`config.mk`:
```
export PLATFORM = asap7
export DESIGN_NAME = pwm_timer_ctrl
export DESIGN_NICKNAME = d
export VERILOG_FILES = /design/src/rtl/pwm_timer_ctrl.sv
export SDC_FILE = /design/constraint.sdc
export NUM_CORES = 1
export LEC_CHECK = 0
export ABC_AREA = 1
export BUFFER_PORTS_ARGS = -buffer_cell BUFx2_ASAP7_75t_R
export CORE_ASPECT_RATIO = 1.75
export CORE_UTILIZATION = 55
export CORNER = TC
export CTS_CLUSTER_SIZE = 16
export DETAILED_ROUTE_END_ITERATION = 8
export PLACE_DENSITY = 0.77
export SLEW_MARGIN = 40
export SYNTH_ARGS = -nofsm -noshare
export SYNTH_HDL_FRONTEND = slang
export SYNTH_SLANG_ARGS = --single-unit
```
`constraint.sdc`:
```
# times in ps, capacitances in fF
create_clock -name clk -period 503 [get_ports clk]
set_clock_uncertainty 10 [all_clocks]
set_input_delay 25.15 -clock clk [delete_from_list [all_inputs] [get_ports clk]]
set_output_delay 25.15 -clock clk [all_outputs]
set_load 3 [all_outputs]
```
`src/rtl/pwm_timer_ctrl.sv`:
```
// Purpose : period counter, prescaler, shadow/active compare-maxval-deadtime
//           registers, break path and update interrupt for the PWM generator.
// Latency : register writes visible next cycle; pwm/pwmn gating is combinational.
// Backpressure: none; every write is accepted in the cycle its strobe is high.
//
// Ports:
//   clk, reset         clock and synchronous active-high reset
//   we, addr, wdata    register write port (one cycle per write)
//   rdata              combinational readback of the register at addr
//   brk                level-sensitive break request
//   pwm_in, pwmn_in    raw generator outputs
//   count, compare,
//   maxval, value      drive the generator
//   pwm_out, pwmn_out  generator outputs gated by the output enable
//   irq                sticky update-event flag (UIF)
module pwm_timer_ctrl (
  input  logic        clk,
  input  logic        reset,
  input  logic        we,
  input  logic [2:0]  addr,
  input  logic [31:0] wdata,
  output logic [31:0] rdata,
  input  logic        brk,
  input  logic        pwm_in,
  input  logic        pwmn_in,
  output logic [31:0] count,
  output logic [31:0] compare,
  output logic [31:0] maxval,
  output logic [7:0]  value,
  output logic        pwm_out,
  output logic        pwmn_out,
  output logic        irq
);

  typedef enum logic [1:0] {
    ST_IDLE = 2'd0,
    ST_RUN  = 2'd1,
    ST_BRK  = 2'd2
  } state_t;

  state_t state;
  state_t state_nxt;

  logic        ctrl_en;
  logic        ctrl_arpe;
  logic        ctrl_opm;
  logic [31:0] arr_sh;
  logic [31:0] ccr_sh;
  logic [7:0]  dtg_sh;
  logic [15:0] psc;
  logic [15:0] psc_cnt;
  logic        uif;
  logic        brkf;
  logic        out_en;

  logic wr_ctrl;
  logic wr_arr;
  logic wr_ccr;
  logic wr_dtg;
  logic wr_psc;
  logic wr_status;
  logic counting;
  logic tick;
  logic upd;
  logic start;
  logic brk_clr_ok;

  assign wr_ctrl   = we && (addr == 3'd0);
  assign wr_arr    = we && (addr == 3'd1);
  assign wr_ccr    = we && (addr == 3'd2);
  assign wr_dtg    = we && (addr == 3'd3);
  assign wr_psc    = we && (addr == 3'd4);
  assign wr_status = we && (addr == 3'd5);

  // brk freezes the counter on the very edge it is seen, so it gates counting.
  assign counting   = (state == ST_RUN) && !brk;
  assign tick       = counting && (psc_cnt == psc);
  assign upd        = tick && (count >= maxval);
  assign start      = (state == ST_IDLE) && !brk && wr_ctrl && wdata[0];
  // BRKCLR only takes effect once the break source has gone away.
  assign brk_clr_ok = (state == ST_BRK) && !brk && wr_ctrl && wdata[3];

  always_ff @(posedge clk) begin
    if (reset) begin
      state <= ST_IDLE;
    end else begin
      state <= state_nxt;
    end
  end

  always_comb begin
    state_nxt = state;
    case (state)
      ST_IDLE: begin
        if (brk) begin
          state_nxt = ST_BRK;
        end else if (start) begin
          state_nxt = ST_RUN;
        end
      end
      ST_RUN: begin
        if (brk) begin
          state_nxt = ST_BRK;
        end else if ((wr_ctrl && !wdata[0]) || (upd && ctrl_opm)) begin
          state_nxt = ST_IDLE;
        end
      end
      ST_BRK: begin
        if (brk_clr_ok) begin
          state_nxt = wdata[0] ? ST_RUN : ST_IDLE;
        end
      end
      default: state_nxt = ST_IDLE;
    endcase
  end

  assign out_en   = (state == ST_RUN);
  assign pwm_out  = pwm_in & out_en;
  assign pwmn_out = pwmn_in & out_en;
  assign irq      = uif;

  always_ff @(posedge clk) begin
    if (reset) begin
      ctrl_en   <= 1'b0;
      ctrl_arpe <= 1'b0;
      ctrl_opm  <= 1'b0;
      arr_sh    <= 32'd0;
      ccr_sh    <= 32'd0;
      dtg_sh    <= 8'd0;
      psc       <= 16'd0;
      psc_cnt   <= 16'd0;
      count     <= 32'd0;
      maxval    <= 32'd0;
      compare   <= 32'd0;
      value     <= 8'd0;
      uif       <= 1'b0;
      brkf      <= 1'b0;
    end else begin
      // Control bits; one-pulse mode drops EN when the period ends.
      if (wr_ctrl) begin
        ctrl_en   <= wdata[0];
        ctrl_arpe <= wdata[1];
        ctrl_opm  <= wdata[2];
      end
      if (upd && ctrl_opm) begin
        ctrl_en <= 1'b0;
      end

      if (wr_arr) arr_sh <= wdata;
      if (wr_ccr) ccr_sh <= wdata;
      if (wr_dtg) dtg_sh <= wdata[7:0];
      if (wr_psc) psc    <= wdata[15:0];

      // Active registers: bulk load from shadows at start or on a preloaded
      // update event, otherwise direct write-through when preload is off.
      if (start || (upd && ctrl_arpe)) begin
        maxval  <= arr_sh;
        compare <= ccr_sh;
        value   <= dtg_sh;
      end else if (!ctrl_arpe) begin
        if (wr_arr) maxval  <= wdata;
        if (wr_ccr) compare <= wdata;
        if (wr_dtg) value   <= wdata[7:0];
      end

      if (start) begin
        count   <= 32'd0;
        psc_cnt <= 16'd0;
      end else if (counting) begin
        if (tick) begin
          psc_cnt <= 16'd0;
          // >= so a maxval lowered below count still wraps on the next tick.
          count   <= upd ? 32'd0 : count + 32'd1;
        end else begin
          psc_cnt <= psc_cnt + 16'd1;
        end
      end

      // A same-cycle update event beats a software clear.
      if (upd) begin
        uif <= 1'b1;
      end else if (wr_status && wdata[0]) begin
        uif <= 1'b0;
      end

      if (brk) begin
        brkf <= 1'b1;
      end else if (brk_clr_ok) begin
        brkf <= 1'b0;
      end
    end
  end

  // Reads return shadow values; BRKCLR always reads back as 0.
  always_comb begin
    rdata = 32'd0;
    case (addr)
      3'd0:    rdata = {29'd0, ctrl_opm, ctrl_arpe, ctrl_en};
      3'd1:    rdata = arr_sh;
      3'd2:    rdata = ccr_sh;
      3'd3:    rdata = {24'd0, dtg_sh};
      3'd4:    rdata = {16'd0, psc};
      3'd5:    rdata = {30'd0, brkf, uif};
      3'd6:    rdata = count;
      default: rdata = 32'd0;
    endcase
  end

endmodule

```
# == After elaboration in Yosys (flattened, before gate mapping) ==
# Index checks and enable logic that the tools add are counted.
# word_totals
regBits,215
word_cells,93
# op_classes
addsub,2
n_lt_le_gt_ge,1
eq_ne,13
n_mux,23
n_bitwise,2
n_reduce_logical,37
# op_table
cell,n
32-bit 2-to-1 mux,7
32-bit one-hot mux with 7 select lines,1
"32-bit by 1-bit adder with 32-bit output, second input constant",1
32-bit >= comparator,1
8-bit 2-to-1 mux,3
1-bit logical AND,19
"16-bit by 1-bit adder with 16-bit output, second input constant",1
16-bit == test,1
16-bit 2-to-1 mux,1
2-bit 2-to-1 mux,5
2-bit nonzero test,5
"3-bit == test, second input constant",3
2-bit AND reduction,4
"3-bit by 2-bit == test with 1-bit output, second input constant",2
2-bit one-hot mux with 3 select lines,1
1-bit 2-to-1 mux,5
2-bit OR reduction,2
"3-bit by 1-bit == test with 1-bit output, second input constant",1
3-bit zero test,1
"3-bit by 2-bit != test with 1-bit output, second input constant",1
"3-bit != test, second input constant",1
3-bit AND reduction,1
1-bit bitwise AND,2
"2-bit by 1-bit == test with 1-bit output, second input constant",1
other kinds (6),8

# == Logic depth before layout (Yosys ltp) ==
# Gate-level depths: netlist of run 1.
# logic_depth
ltp_word,9
depth_mapped,16

# == Worst setup path after synthesis of run 1 ==
# OpenSTA, ideal clock, no wires.
# synth_timing
kind,flip-flop to flip-flop
from,register count[1]
to,register count[21]
setup_time_ps,20.1
t_arrival_ps,346.6
required_time_ps,472.9
slack_ps,126.3
path_stages_with_launch,13
n_path_buf,0
period_less_slack_ps,376.7
path_cell_list,DFFHQNx1 > INVx2 > NAND2x2 > NOR2x1 > NAND2x1 > NOR2x1 > AND2x4 > NAND2x1 > NOR3x1 > NAND3x2 > INVx1 > AND3x1 > NOR2x1
# synth_via
elab_chain_len,3
word_cells_on_any_way,4
classes_between,add/sub (1); order compare (1); mux (1); reduce/logical (1)
# synth_lines
item,line,text
from (decl),26,"output logic [31:0] count,"
from (signal assigned),173,count <= upd ? 32'd0 : count + 32'd1;
32-bit >= comparator,78,assign upd = tick && (count >= maxval);
1-bit logical AND,78,
32-bit 2-to-1 mux *,173,
# Mark *: on every way between the ends. The rest lies on a longest branch, timed or not.
# A chain may end at the register's enable or synchronous reset.

# == Final worst setup path of run 1 ==
# layout_timing
from,register count[26]
to,register compare[24]
# layout_via
elab_chain_len,6
word_cells_on_any_way,8
classes_between,order compare (1); eq/ne (1); mux (1); reduce/logical (5)
# layout_lines
item,line,text
32-bit >= comparator *,78,
1-bit logical AND *,78,
1-bit logical AND *,156,if (start || (upd && ctrl_arpe)) begin
1-bit logical OR *,156,
2-bit by 1-bit != test with 1-bit output (no source line) / 2-bit nonzero test (equally long branches),--,
2-bit AND reduction (no source line),--,
to (signal assigned),158,compare <= ccr_sh;
to (signal assigned),162,if (wr_ccr) compare <= wdata;
to (decl),27,"output logic [31:0] compare,"
# Marks and branches as above.

==> impl_metrics.py, run 1 <==
metrics = {
    "synth": {
        "syn_nets": 1632,
        "yosysSeqAreaShare": 0.330,
        "synthTopCellsByArea": "DFFHQNx1, AOI21x1, OA21x2",
        "yosysTopAreaCell": "DFFHQNx1",
        "yosysWarnings": 1,
        "syn_area_um2": 190,
        "postSynthAreaPerCell_um2": 0.119,
        "yosysUniqueCellTypes": 38,
        "netlist.area_leader.share": 0.330,
        "synthCells": 1591,
        "synth-seq-cells": 215,
    },
    "cts": {
        "root_buffer": "BUFx8",
        "h-tree-depth": 1,
        "cts_tree": "built",
        "cts.clk_slew.worst_paths_ps": 13,
        "numCtsBuffers": 17,
        "cts_max_path_buffers": 3,
        "clkSinkCount": 215,
        "cts.repair.resized": 0,
        "postCtsSetupBuffers": 0,
        "worstSkewPairLatency_ps": 88,
    },
    "worst_setup_path": {
        "critPathCapture": "compare[24]$_SDFFE_PP0P_",
        "crit_chain": "XOR2x1 -> NOR2x1 -> NAND3x1 -> NOR2x1 -> NAND2x1 -> AOI21x1 -> OAI21x1 -> OAI21x1 -> BUFx3 -> NOR2x1 -> NAND2x1 -> AOI21x1",
        "rr_worst_depth": 12,
        "timing_worst_setup_path_type": "register to register",
        "path_max_fanout": 43,
        "r2r_slack_ps": 35,
        "rr_endpoint": "compare[24]$_SDFFE_PP0P_",
        "crit_required_ps": 568,
        "crit_path_top_delay_cell": "BUFx3",
        "cp_slowest_stage_delay_ps": 84,
        "cp_top_family": "simple AND/OR/NAND/NOR gates",
        "crit_cells": 12,
        "cp.arrival_ps": 533,
        "worst_setup_path_end_kind": "register",
        "start_kind": "register",
        "r2r_start": "count[26]$_SDFFE_PP0P_",
        "crit_buf_inv": 1,
        "crit_path_frequent_cell": "NOR2x1",
        "startpoint": "count[26]$_SDFFE_PP0P_",
    },
    "place": {
        "port-buffer-count": 179,
        "place_area_um2": 203,
        "place_congestion": 0.635,
        "place_hpwl_um": 4020,
    },
    "cells_and_area": {
        "synthToLayoutAreaGrowth_pct": 15.5,
        "nets": 1880,
        "num_antenna_cells": 0,
        "postLayoutCellArea_um2": 220,
        "final_layout_size_suffix_gt1_frac": 0.339,
        "utilization": 0.646,
    },
    "global_routing": {
        "grt_pass1_vias": 14300,
        "gr-total-overflow": 0,
        "grt_pass1_wl_um": 7950,
        "grtUsageTotal": 0.149,
        "grt_max_degree": 91,
    },
    "run_status": {
        "status": "complete, no violations",
    },
    "timing": {
        "min_period_ps": 468,
        "maxSlewViolCount": 0,
        "min_period_over_period": 0.931,
        "worst_slew_pin_slew_ps": 185,
        "max_slew_margin": 0.422,
        "finalSetupTns_ps": 0,
        "hold_viol": 0,
        "fmax_mhz": 2130,
        "rsz0062_at_grt": "false",
        "setup_violations": 0,
        "hold_slack_ps": 4.36,
    },
    "floorplan": {
        "start_util": 0.559,
        "die_h_um": 26.6,
        "std_cell_rows": 90,
        "fp.dieW_um": 16.1,
        "core_um2": 340,
        "io-pin-count": 180,
        "die-area_um2": 427,
    },
    "detailed_routing": {
        "drtIter0Drc": 368,
        "routed_wl_um": 5440,
        "wire_per_inst_um": 2.68,
        "drtAntennaViolNets": 0,
        "drt_first_pass_iters": 5,
        "drc_errors": 0,
        "viasPerCell": 7.62,
        "num_vias": 15400,
    },
    "min_path": {
        "worstHoldPathType": "input port to register",
    },
    "pwr": {
        "p_switching_mw": 0.290,
        "irDropWorstVdd_mv": 2.74,
        "power.share.clock": 0.379,
        "p_leak_nw": 222,
        "p_int_mw": 0.819,
        "p_comb_frac": 0.139,
        "power_density_nw_per_um2": 5050,
        "power_frac_seq": 0.482,
        "swShare": 0.261,
    },
    "flow_run": {
        "maxCapViolCount": 0,
    },
}
-- sequential cells by signal, indices dropped and copies added, names as in the netlist, 8 cells and up --
signal   cells
maxval      32
psc         16
ccr_sh      32
arr_sh      32
compare     32
dtg_sh       8
count       32
value        8
psc_cnt     16
-- area by class of cell --
type	instances	area, µm²
fill	1882	120
clock inverter	2	0.496
clock buffer	24	5.53
sequential	215	62.7
inverter	263	11.8
tap	180	5.25
timing repair buffer	337	26.6
multi-input combinational	1005	107
-- layer usage --
| layer | share of wire | track usage | up-vias | routed length [µm] |
|---|---|---|---|---|
| M2 | 0.28 | 0.260 | 8352 | 1510 |
| M1 | - | - | 5788 | - |
| M5 | 0.065 | 0.0639 | 0 | 354 |
| M7 | 0 | 0 | - | 0 |
| M4 | 0.093 | 0.0274 | 196 | 503 |
| M6 | 0 | 0 | 0 | 0 |
| M3 | 0.57 | 0.364 | 1111 | 3070 |
-- worst min path at each step --
stage,startpoint,endpoint,slack (ps),cells past startpoint
final,wdata[20],compare[20]$_SDFFE_PP0P_,4,6
after global routing,wdata[20],compare[20]$_SDFFE_PP0P_,4,6
after CTS,wdata[8],ccr_sh[8]$_SDFFE_PP0P_,0.02,4
after detailed placement,wdata[20],ccr_sh[20]$_SDFFE_PP0P_,46,2
after global placement,wdata[20],ccr_sh[20]$_SDFFE_PP0P_,46,2
after floorplan,brk,state[1]$_SDFFE_PP0P_,25,2
-- power by group through the flow --
| stage | registers, mW | logic [mW] | clock network (mW) |
|---|---|---|---|
| 2_1_floorplan | 0.547 | 0.105 | 0 |
| 3_3_place_gp | 0.549 | 0.131 | 0 |
| 3_5_place_dp | 0.549 | 0.132 | 0 |
| 4_1_cts | 0.535 | 0.149 | 0.420 |
| 5_1_grt | 0.534 | 0.159 | 0.435 |
| 6_report | 0.535 | 0.154 | 0.420 |
-- cells in the mapped netlist (all sizes together) --
master,n
AOI21,181
AND3,68
NOR2,88
DFFHQN,215
OA21,151
NOR3,8
OR4,6
BUF,108
NAND2,176
MAJ,3
XOR2,19
AND4,74
OR2,2
NAND3,17
AO32,27
XNOR2,28
OR3,14
AOI22,4
INV,263
AOI211,4
AOI221,1
AO221,24
OA211,19
OAI21,29
AO22,4
AND5,5
AO21,32
AND2,21
-- kinds of logic after synthesis --
group | count (synthesis) | share of synthesized area
and+or+nand+nor | 479 | 0.240
DFF | 215 | 0.330
xor gates and xnor gates | 47 | 0.0402
adders and majority gates | 3 | 0.00207
buffers and inverters | 371 | 0.106
AOI/OAI and AO/OA | 476 | 0.282
-- stage by stage --
step                      cells  total power, mW  worst slack [ps]
final                      2026             1.11              34.6
after global routing       2026             1.13              16.9
after CTS                  2019             1.10              39.9
after detailed placement   1871            0.682              48.2
after global placement     1869            0.680              57.1
after floorplan            1591            0.652               126
-- worst reg2reg max path: cells and delay by family, from the launching register on --
family,cells,stage delay [ps]
simple gates,6,154
compound gates,4,96
buf+inv,1,84
flops,1,77
xor+xnor,1,39
-- timing repair --
action | CTS | global route
hold buffers | 122 | 1
endpoints found under the setup margin | 0 | 0
hold endpoints to repair | 165 | 1
-- placed cells by master (no fill, tap or decap), types with 2 or more instances in the layout --
| cell | n |
|---|---|
| AND2x2 | 20 |
| AND3x1 | 68 |
| AND4x1 | 74 |
| AND5x1 | 5 |
| AO21x1 | 32 |
| AO221x1 | 24 |
| AO22x1 | 4 |
| AO32x1 | 27 |
| AOI211x1 | 4 |
| AOI21x1 | 181 |
| AOI22x1 | 4 |
| BUFx16f | 19 |
| BUFx2 | 308 |
| BUFx3 | 24 |
| BUFx4 | 2 |
| BUFx6f | 3 |
| BUFx8 | 3 |
| DFFHQNx1 | 214 |
| INVx1 | 245 |
| INVx2 | 17 |
| MAJx2 | 3 |
| NAND2x1 | 174 |
| NAND2x2 | 2 |
| NAND3x1 | 16 |
| NOR2x1 | 83 |
| NOR2x2 | 5 |
| NOR3x1 | 8 |
| OA211x2 | 19 |
| OA21x2 | 151 |
| OAI21x1 | 29 |
| OR2x2 | 2 |
| OR3x1 | 14 |
| OR4x1 | 6 |
| XNOR2x1 | 4 |
| XNOR2x2 | 24 |
| XOR2x1 | 3 |
| XOR2x2 | 16 |
Note: power is estimated with default switching activity, not from simulation.
==> run 2: changes to the inputs <==
PLACE_DENSITY = 0.78   (was 0.77)
RECOVER_POWER = 100   (was unset)
==> run 2 against run 1 <==
  * The run now ends with negative setup slack unresolved
  * Worst setup slack got worse by 44 ps
  * Sequential share of layout area increased by 0.16 points
  * Critical endpoint is now value[7]$_SDFFE_PP0P_
  * Worst hold slack got worse by 0.10 ps
  * Largest cell class unchanged
  * Die area unchanged
  * Via count increased by 0.13%
  * Cell count about the same
  * Critical path depth increased by 2
==> impl_metrics.py, run 2 (synthesis gave the netlist of run 1 again) <==
metrics = {
    "detailed_routing": {
        "drc_errors": 0,
        "wl_m2_um": 1530,
        "drt_first_pass_iters": 4,
        "wl_m4_um": 470,
        "drtAntennaViolNets": 0,
        "routed_wl_um": 5270,
        "drtIter0Drc": 419,
        "viasPerCell": 7.64,
        "wire_per_inst_um": 2.60,
        "route.m3.wl_um": 2950,
        "num_vias": 15500,
    },
    "worst_setup_path": {
        "timing_worst_setup_path_type": "register to register",
        "cp.arrival_ps": 578,
        "crit_path_frequent_cell": "AOI21x1",
        "crit_required_ps": 569,
        "rr_endpoint": "value[7]$_SDFFE_PP0P_",
        "r2r_start": "count[7]$_SDFFE_PP0P_",
        "cp_slowest_stage_delay_ps": 72,
        "start_kind": "register",
        "worst_setup_path_end_kind": "register",
        "r2r_slack_ps": -10,
        "crit_path_top_delay_cell": "DFFHQNx1",
        "crit_chain": "INVx1 -> NOR2x1 -> AOI21x1 -> AOI21x1 -> OAI21x1 -> NAND2x1 -> AOI21x1 -> OAI21x1 -> OAI21x1 -> BUFx10 -> NOR2x2 -> BUFx6f -> NAND2x1 -> AOI21x1",
        "rr_worst_depth": 14,
        "path_max_fanout": 62,
    },
    "pwr": {
        "irDropWorstVdd_mv": 2.80,
        "p_leak_nw": 219,
        "power_density_nw_per_um2": 5040,
    },
    "timing": {
        "maxSlewViolCount": 0,
        "rsz0062_at_grt": "false",
        "min_period_ps": 513,
        "min_period_over_period": 1.02,
        "fmax_mhz": 1950,
        "fin_ws_ps": -9.60,
        "hold_viol": 0,
        "worst_slew_pin_slew_ps": 233,
        "max_slew_margin": 0.271,
        "setup_violations": 9,
    },
    "global_routing": {
        "grt_pass1_wl_um": 7850,
        "grtUsageTotal": 0.146,
        "grt_max_degree": 91,
        "grt_pass1_vias": 14200,
        "gr-total-overflow": 0,
    },
    "cts": {
        "root_buffer": "BUFx8",
        "cts_max_path_buffers": 3,
        "clkSinkCount": 215,
        "numCtsBuffers": 17,
        "cts.clk_slew.worst_paths_ps": 13,
        "cts_tree": "built",
        "worstSkewPairLatency_ps": 87,
        "h-tree-depth": 1,
    },
    "place": {
        "place_ws_ps": 50.1,
        "place_area_um2": 203,
        "place_hpwl_um": 3890,
        "place_congestion": 0.651,
        "port-buffer-count": 179,
    },
    "min_path": {
        "min_to": "compare[20]$_SDFFE_PP0P_",
        "worstHoldPathType": "input port to register",
        "min_path_cells": 6,
        "hold_path_startpoint": "wdata[20]",
    },
    "cells_and_area": {
        "postLayoutCellArea_um2": 218,
        "layout_common_cells": "BUFx2, INVx1, DFFHQNx1",
        "layout_commonest_cell": "BUFx2",
        "final_layout_size_suffix_gt1_frac": 0.332,
        "synthToLayoutAreaGrowth_pct": 14.9,
        "num_antenna_cells": 0,
        "nets": 1881,
    },
    "floorplan": {
        "die-area_um2": 427,
        "std_cell_rows": 90,
        "core_um2": 340,
        "start_util": 0.559,
        "fp.dieW_um": 16.1,
        "die_h_um": 26.6,
        "io-pin-count": 180,
    },
    "run_status": {
        "status": "complete, but fails checks",
        "violations": "negative setup slack",
    },
    "flow_run": {
        "maxCapViolCount": 0,
    },
}
[run 2: worst max-delay path by stage]
stage                      startpoint                     end  slack [ps]
2_1_floorplan   count[1]$_SDFFE_PP0P_  count[21]$_SDFFE_PP0P_         126
3_3_place_gp   count[30]$_SDFFE_PP0P_   value[0]$_SDFFE_PP0P_          55
3_5_place_dp   count[30]$_SDFFE_PP0P_   value[5]$_SDFFE_PP0P_          50
4_1_cts        count[30]$_SDFFE_PP0P_   value[5]$_SDFFE_PP0P_          40
5_1_grt        count[30]$_SDFFE_PP0P_   value[7]$_SDFFE_PP0P_        0.02
6_report        count[7]$_SDFFE_PP0P_   value[7]$_SDFFE_PP0P_         -10
[run 2: timing repair]
| action | 4_1_cts | 5_1_grt |
|---|---|---|
| gates resized for setup | 0 | 1 |
| hold endpoints to repair | 165 | 2 |
| hold buffers | 125 | 2 |
| setup buffers | 0 | 1 |
| setup endpoints to repair | 0 | 8 |
[run 2: per-layer routing]
metal | vias to the layer above | part of all wire | track usage
M2 | 8400 | 0.29 | 0.271
M3 | 1087 | 0.56 | 0.348
M6 | 2 | 0 | 0.000294
M7 | - | 0.0017 | 0.00224
M5 | 2 | 0.060 | 0.0574
M4 | 190 | 0.089 | 0.0232
M1 | 5786 | - | -
[run 2: final cells by class]
cell class / count / area [µm²]
tap: 180 / 5.25
clock buffer: 21 / 5.31
fill: 1849 / 121
multi-input combinational: 1005 / 107
timing repair buffer: 338 / 26.0
inverter: 263 / 11.6
sequential: 215 / 62.7
clock inverter: 2 / 0.496
[run 2: metrics by stage]
step / TNS [ps] / hold slack [ps] / total power, mW / cells / util
after CTS: 0 / 0.123 / 1.10 / 2017 / 0.641
after floorplan: 0 / 25.3 / 0.652 / 1591 / -
after global placement: 0 / 46.7 / 0.680 / 1867 / 0.596
final: -61.8 / 4.26 / 1.10 / 2024 / 0.643
after detailed placement: 0 / 47.1 / 0.681 / 1869 / 0.597
after global routing: 0 / 4.21 / 1.12 / 2024 / 0.643
[run 2: power by group]
| part | switching (mW) | internal, mW |
|---|---|---|
| logic | 0.0881 | 0.0641 |
| registers | 0.00832 | 0.526 |
| clock network | 0.192 | 0.222 |
[run 2: critical path, delay by kind of cell, from the launching register on]
kind	cells	cell delay (ps)
AO/OA/AOI/OAI	7	134
buffers and inverters	3	120
AND/OR/NAND/NOR	4	92
flip-flops	1	72
